<file path="src/rtl/prco_uart_loader_pkg.sv">
// Shared constants for the PRCO UART boot loader: frame FSM state
// encodings plus the default sync marker and image size limit.
package prco_constants;

    typedef enum logic [2:0] {
        ST_IDLE   = 3'd0,
        ST_LEN_HI = 3'd1,
        ST_LEN_LO = 3'd2,
        ST_DAT_HI = 3'd3,
        ST_DAT_LO = 3'd4,
        ST_CSUM   = 3'd5,
        ST_DONE   = 3'd6,
        ST_ERR    = 3'd7
    } loader_state_e;

    localparam logic [7:0] SYNC_BYTE_DEFAULT = 8'hA5;
    localparam int         MAX_WORDS_DEFAULT = 256;

endpackage

</file>
<file path="src/rtl/prco_loader_rx_if.sv">
// RX FIFO handshake for the boot loader. Latches the FIFO head byte,
// pops it with a one-cycle strobe and flags the same cycle as the
// byte-valid strobe for the frame FSM. No new byte is sampled while a
// pop is outstanding, which caps throughput at one byte per two cycles.
module prco_loader_rx_if (
    input  logic       i_clk,
    input  logic       i_reset,
    input  logic [7:0] i_rx_byte,
    input  logic       i_rx_empty,
    output logic       q_rx_pop,
    output logic       q_byte_valid,
    output logic [7:0] q_byte
);

    logic       pop_q;
    logic       pop_d;
    logic [7:0] byte_q;
    logic [7:0] byte_d;

    // Sample the head byte only when data is present and no pop is pending
    always_comb begin
        pop_d  = 1'b0;
        byte_d = byte_q;
        if (!i_rx_empty && !pop_q) begin
            pop_d  = 1'b1;
            byte_d = i_rx_byte;
        end
    end

    // Pop strobe and latched byte registers
    always_ff @(posedge i_clk or posedge i_reset) begin
        if (i_reset) begin
            pop_q  <= 1'b0;
            byte_q <= 8'h00;
        end else begin
            pop_q  <= pop_d;
            byte_q <= byte_d;
        end
    end

    assign q_rx_pop     = pop_q;
    assign q_byte_valid = pop_q;
    assign q_byte       = byte_q;

endmodule

</file>
<file path="src/rtl/prco_uart_loader.sv">
// UART boot loader: parses SYNC, LEN_HI, LEN_LO, LEN big-endian words and
// an XOR checksum, writes the words to local memory from address 0 and
// releases the core from reset only after the checksum matches.
// Optional inter-byte timeout is compiled in with PRCO_LOADER_TIMEOUT_EN.
module prco_uart_loader
    import prco_constants::*;
#(
    parameter int         ADDR_W         = 16,
    parameter int         MAX_WORDS      = MAX_WORDS_DEFAULT,
    parameter logic [7:0] SYNC_BYTE      = SYNC_BYTE_DEFAULT,
    parameter int         TIMEOUT_CYCLES = 1_000_000
) (
    input  logic              i_clk,
    input  logic              i_reset,
    input  logic [7:0]        i_rx_byte,
    input  logic              i_rx_empty,
    output logic              q_rx_pop,
    output logic              q_mem_we,
    output logic [ADDR_W-1:0] q_mem_addr,
    output logic [15:0]       q_mem_din,
    output logic              q_core_reset,
    output logic              q_busy,
    output logic              q_done,
    output logic              q_error
);

    localparam logic [16:0] MAX_LEN = 17'(MAX_WORDS);

    loader_state_e     state_q, state_d;
    logic [ADDR_W-1:0] addr_q, addr_d;
    logic [15:0]       count_q, count_d;
    logic [7:0]        lenHi_q, lenHi_d;
    logic [7:0]        hi_q, hi_d;
    logic [7:0]        csum_q, csum_d;
    logic              we_q, we_d;
    logic [15:0]       din_q, din_d;
    logic              core_q, core_d;
    logic              err_q, err_d;
    logic              busy_q, busy_d;
    logic              done_q, done_d;
    logic              byteValid;
    logic [7:0]        rxByte;
    logic [15:0]       lenWord;

    prco_loader_rx_if u_rx_if (
        .i_clk        (i_clk),
        .i_reset      (i_reset),
        .i_rx_byte    (i_rx_byte),
        .i_rx_empty   (i_rx_empty),
        .q_rx_pop     (q_rx_pop),
        .q_byte_valid (byteValid),
        .q_byte       (rxByte)
    );

    assign lenWord = {lenHi_q, rxByte};

`ifdef PRCO_LOADER_TIMEOUT_EN
    localparam int TMR_W = $clog2(TIMEOUT_CYCLES + 1);

    logic [TMR_W-1:0] timer_q;
    logic [TMR_W-1:0] timer_d;
    logic             frameActive;
    logic             timeout;

    assign frameActive = (state_q != ST_IDLE) && (state_q != ST_DONE) && (state_q != ST_ERR);
    assign timer_d     = (!frameActive || byteValid) ? '0 : timer_q + TMR_W'(1);
    assign timeout     = frameActive && !byteValid && (timer_q == TMR_W'(TIMEOUT_CYCLES - 1));

    // Idle-cycle counter that restarts on every byte inside a frame
    always_ff @(posedge i_clk or posedge i_reset) begin
        if (i_reset) begin
            timer_q <= '0;
        end else begin
            timer_q <= timer_d;
        end
    end
`endif

    // Frame parser: next state, counters, checksum and output flags
    always_comb begin
        state_d = state_q;
        addr_d  = addr_q;
        count_d = count_q;
        lenHi_d = lenHi_q;
        hi_d    = hi_q;
        csum_d  = csum_q;
        we_d    = 1'b0;
        din_d   = din_q;
        core_d  = core_q;
        err_d   = err_q;
        busy_d  = busy_q;
        done_d  = 1'b0;

        if (we_q) begin
            addr_d = addr_q + ADDR_W'(1);
        end

        case (state_q)
            ST_IDLE, ST_ERR: begin
                if (byteValid && rxByte == SYNC_BYTE) begin
                    state_d = ST_LEN_HI;
                    addr_d  = '0;
                    csum_d  = 8'h00;
                    core_d  = 1'b1;
                    err_d   = 1'b0;
                    busy_d  = 1'b1;
                end
            end
            ST_LEN_HI: begin
                if (byteValid) begin
                    lenHi_d = rxByte;
                    state_d = ST_LEN_LO;
                end
            end
            ST_LEN_LO: begin
                if (byteValid) begin
                    if (lenWord == 16'd0 || {1'b0, lenWord} > MAX_LEN) begin
                        state_d = ST_ERR;
                        err_d   = 1'b1;
                        busy_d  = 1'b0;
                    end else begin
                        count_d = lenWord;
                        state_d = ST_DAT_HI;
                    end
                end
            end
            ST_DAT_HI: begin
                if (byteValid) begin
                    hi_d    = rxByte;
                    csum_d  = csum_q ^ rxByte;
                    state_d = ST_DAT_LO;
                end
            end
            ST_DAT_LO: begin
                if (byteValid) begin
                    we_d    = 1'b1;
                    din_d   = {hi_q, rxByte};
                    csum_d  = csum_q ^ rxByte;
                    count_d = count_q - 16'd1;
                    state_d = (count_q == 16'd1) ? ST_CSUM : ST_DAT_HI;
                end
            end
            ST_CSUM: begin
                if (byteValid) begin
                    busy_d = 1'b0;
                    if (rxByte == csum_q) begin
                        state_d = ST_DONE;
                        done_d  = 1'b1;
                        core_d  = 1'b0;
                    end else begin
                        state_d = ST_ERR;
                        err_d   = 1'b1;
                    end
                end
            end
            ST_DONE: begin
                state_d = ST_IDLE;
            end
            default: begin
                state_d = ST_IDLE;
            end
        endcase

`ifdef PRCO_LOADER_TIMEOUT_EN
        if (timeout) begin
            state_d = ST_ERR;
            err_d   = 1'b1;
            busy_d  = 1'b0;
        end
`endif
    end

    // State and datapath registers
    always_ff @(posedge i_clk or posedge i_reset) begin
        if (i_reset) begin
            state_q <= ST_IDLE;
            addr_q  <= '0;
            count_q <= 16'd0;
            lenHi_q <= 8'h00;
            hi_q    <= 8'h00;
            csum_q  <= 8'h00;
            we_q    <= 1'b0;
            din_q   <= 16'h0000;
            core_q  <= 1'b1;
            err_q   <= 1'b0;
            busy_q  <= 1'b0;
            done_q  <= 1'b0;
        end else begin
            state_q <= state_d;
            addr_q  <= addr_d;
            count_q <= count_d;
            lenHi_q <= lenHi_d;
            hi_q    <= hi_d;
            csum_q  <= csum_d;
            we_q    <= we_d;
            din_q   <= din_d;
            core_q  <= core_d;
            err_q   <= err_d;
            busy_q  <= busy_d;
            done_q  <= done_d;
        end
    end

    assign q_mem_we     = we_q;
    assign q_mem_addr   = addr_q;
    assign q_mem_din    = din_q;
    assign q_core_reset = core_q;
    assign q_busy       = busy_q;
    assign q_done       = done_q;
    assign q_error      = err_q;

endmodule

</file>
<file path="config.mk">
export PLATFORM = asap7
export DESIGN_NAME = prco_uart_loader
export DESIGN_NICKNAME = d
export VERILOG_FILES = /design/src/rtl/prco_uart_loader_pkg.sv /design/src/rtl/prco_loader_rx_if.sv /design/src/rtl/prco_uart_loader.sv
export SDC_FILE = /design/constraint.sdc
export NUM_CORES = 1
export LEC_CHECK = 0
export BUFFER_PORTS_ARGS = -buffer_cell BUFx2_ASAP7_75t_R
export CAP_MARGIN = 20
export CORE_ASPECT_RATIO = 1.4
export CORE_MARGIN = 0.75
export CORE_UTILIZATION = 49
export CORNER = BC
export DETAILED_ROUTE_END_ITERATION = 7
export PLACE_DENSITY = 0.7
export SYNTH_ARGS = -nofsm -noshare
export SYNTH_HDL_FRONTEND = slang
export SYNTH_SLANG_ARGS = --single-unit
</file>
<file path="constraint.sdc">
# times in ps, capacitances in fF
create_clock -name i_clk -period 400 [get_ports i_clk]
set_clock_uncertainty 10 [all_clocks]
set_input_delay 80 -clock i_clk [delete_from_list [all_inputs] [get_ports i_clk]]
set_output_delay 80 -clock i_clk [all_outputs]
set_load 2 [all_outputs]
</file>
==> summary.md <==
| Metric | Value |
|---|---|
| Status | `finished clean` |
| Crit path required time | `424 ps` |
| Final Cycle Share | `70.9%` |
| CTS tree | `done` |
| Compound-gate portion of the synthesized area | `21.2%` |
| Cells along the critical path | `INVx1, AND5x1, AOI21x1, OR3x1, NAND2x1, OA21x2` |
| Layout net count | `600` |
| 1st-iter DRT viols | `112` |
| Min cycle time layout | `284 ps` |
| DP Wirelength | `910 um` |
| Final hold vios | `0` |
| Dpl cells | `680` |
| Net Sw Frac | `37.6%` |
| Fill count | `755` |
| Post-CTS Hold Buffers | `0` |
| Area of the core | `137 um2` |
| Total number of vias | `4545` |
| Top-Level Pins | `49` |
| Syn avg cell area | `0.146 um2` |
| Sequential share of power | `42.7%` |
| Post-synthesis adder-cell area fraction | `0%` |
| Worst Setup EP | `hi_q[2]` |
| Leakage power | `0.0366 uW` |
| Routed WL per cell | `1.79 um` |
| Share of cells above drive strength 1 | `29.1%` |
| H-tree levels | `3` |
| Setup WS pre-CTS | `120 ps` |
| Worst reg-to-reg setup slack | `116 ps` |
| Antenna viol nets, final | `0` |
| Largest family of logic cells by synthesized area | `compound AO/OA/AOI/OAI gates` |
| Reg2reg end | `hi_q[2]` |
| Mapped cell area | `68.0 um2` |
| Starting density of the core | `49.7%` |
| Max stage delay on crit path | `72 ps` |
| Internal power | `903 uW` |
| Crit Path Max Fanout | `12` |
| Critical Path AT | `307 ps` |
| First-pass GRT wire length | `2050 um` |
| Wire length on M2 | `436 um` |
| Cells on worst reg2reg path | `6` |
| Clk sink count | `89` |
| N_diodes | `0` |
| Final Wtd Congestion | `0.589` |
| RSZ-0062 raised after global routing | `no` |
| Xor and xnor area share after synthesis | `3.09%` |
| YS warnings | `1` |
| Clock Pin Slew Worst Setup and Hold Paths | `20 ps` |
| Post-CTS setup repair buffer count | `0` |
| Class of the worst hold path | `reg2reg` |
| Clock Power Share | `15.2%` |
| Core Util, Final | `57.4%` |
| Post-cts gate resize count | `0` |
| Max Slew Vio Count | `0` |
| FF/Latch Area | `33.7 um2` |
| Worst setup SP type | `register` |
| Dpl cell area | `76.7 um2` |
| Critical path startpoint | `u_rx_if.q_byte_valid` |
| Synthesized flop and latch total | `89` |
| Post-route non-filler standard cell count | `696` |
| Hold Startpoint | `q_core_reset` |
| Clock latency on the worst-skew pair | `49 ps` |
| Die X | `11.5 um` |
| Clock Tree Root | `BUFx4` |
| Vias in the first global route | `4233` |
| Clock buffer depth | `2` |
| Post-synthesis instance total | `465` |
| Max VDD drop | `0.00607 V` |
| Slew at the pin closest to its max-slew limit | `115 ps` |
| Max Fclk | `3.53 GHz` |
| Setup-failing EPs final | `0` |
| Area grow syn2layout | `15.6%` |
| Pin count of the biggest net entering global routing | `36` |
| Post-synthesis simple-gate area fraction | `19.7%` |
| PortBufs | `48` |
| Psw | `545 uW` |
| Slew HR | `64.0%` |
| Global Route Usage Sum | `8.78%` |
| PnR worst setup slack | `116 ps` |
| Netlist cell types | `29` |
| Area occupied by multi-input gates | `29.9 um2` |
| M4 WL | `81 um` |
| Vias/cell | `6.53` |
| Die height | `15.4 um` |
| Number of max-cap violations | `0` |
| Total gr overflow | `0` |
| Setup TNS | `0 ps` |
| Critical path type | `reg2reg` |
| Logic pwr share | `42.1%` |
| Site Rows | `51` |
| Sequential area share after synthesis | `49.6%` |
| Die Area | `177 um2` |
| Power Density | `18400 nW/um2` |
| Worst flop-to-flop path startpoint | `u_rx_if.q_byte_valid` |
| Slowest cell on crit path | `DFFASRHQNx1` |
| Post-route cell area | `78.6 um2` |
| Crit. End Element | `register` |
| M3 WL | `692 um` |
| First-pass DRT Iterations | `4` |
| Most frequent cells in the layout | `DFFASRHQNx1 (89), TIEHIx1 (89), OA21x2 (56)` |
| Final wirelength | `1250 um` |
| DRC | `0` |
| Cts bufs inserted | `9` |
-- state kept, by name (all words and copies together) (netlist names) --
signal	count
count_q	16
csum_q	8
hi_q	8
lenHi_q	8
q_busy	1
q_core_reset	1
q_done	1
q_error	1
q_mem_addr	16
q_mem_din	16
q_mem_we	1
state_q	3
u_rx_if.q_byte	8
u_rx_if.q_byte_valid	1
-- stage by stage --
stage	total power, uW	hold WS [ps]
final	1450	28.4
after global routing	1500	29.9
after CTS	1450	28.9
after detailed placement	1240	28.9
after global placement	1230	28.7
after floorplan	1150	27.1
-- layer usage --
layer	vias up	share of wire, %	GRT usage [%]
M7	-	0	0
M6	0	0	0
M5	0	2.8	2.54
M4	35	6.5	2.08
M3	207	56	19.2
M2	2586	35	18.8
M1	1717	-	-
-- how the worst min path moves through the flow --
stage	slack [ps]	cells past startpoint	to
3_5_place_dp	29	1	q_core_reset
3_3_place_gp	29	1	count_q[14]
4_1_cts	29	1	q_core_reset
6_report	28	1	q_core_reset
2_1_floorplan	27	1	q_core_reset
5_1_grt	30	1	q_core_reset
-- power by group through the flow --
stage / combinational (uW) / clock (uW) / sequential (uW)
2_1_floorplan: 563 / 0 / 584
3_3_place_gp: 603 / 0 / 624
3_5_place_dp: 607 / 0 / 628
4_1_cts: 610 / 222 / 618
5_1_grt: 637 / 232 / 627
6_report: 610 / 220 / 618
-- area by class of cell --
type,instances,area share (%)
clock buffer,13,2.08
clock inverter,3,0.315
inverter,55,3.08
multi-input combinational,294,38.1
sequential,89,42.9
tap,102,3.78
tie,89,4.95
timing repair buffer,51,4.79
-- cell families (layout without fill, tap and decap cells) --
kind of cell           after synthesis  in the layout
buffers and inverters               81            122
AND/OR/NAND/NOR                    148            148
XOR/XNOR                            13             13
flip-flops                          89             89
AO/OA/AOI/OAI                      133            133
other                                1             89
-- worst max-delay path, delay by kind of cell, from the launching register on --
| family | cells | cell delay (ps) |
|---|---|---|
| buffers and inverters | 1 | 40 |
| flip-flops | 1 | 72 |
| AO/OA/AOI/OAI | 2 | 37 |
| AND/OR/NAND/NOR | 3 | 108 |
-- cells in the mapped netlist --
master / instances / area [um2]
AND2x2: 18 / 1.57
AND3x1: 25 / 2.19
AND3x2: 1 / 0.102
AND4x1: 10 / 1.02
AND5x1: 4 / 0.467
AO21x1: 24 / 2.10
AO32x1: 4 / 0.467
AOI211x1: 1 / 0.175
AOI21x1: 16 / 1.87
AOI22x1: 3 / 0.437
BUFx2: 26 / 1.90
DFFASRHQNx1: 89 / 33.7
INVx1: 55 / 2.41
NAND2x1: 48 / 4.20
NAND3x1: 1 / 0.160
NOR2x1: 7 / 0.612
OA211x2: 3 / 0.350
OA21x2: 56 / 5.72
OAI21x1: 17 / 1.98
OAI22x1: 9 / 1.31
OR2x2: 14 / 1.22
OR3x1: 14 / 1.22
OR3x2: 1 / 0.102
OR4x1: 2 / 0.204
OR5x1: 3 / 0.350
TIEHIx1: 1 / 0.0437
XNOR2x1: 1 / 0.175
XNOR2x2: 10 / 1.60
XOR2x2: 2 / 0.321
No activity file was read; power rests on OpenSTA's default activity.
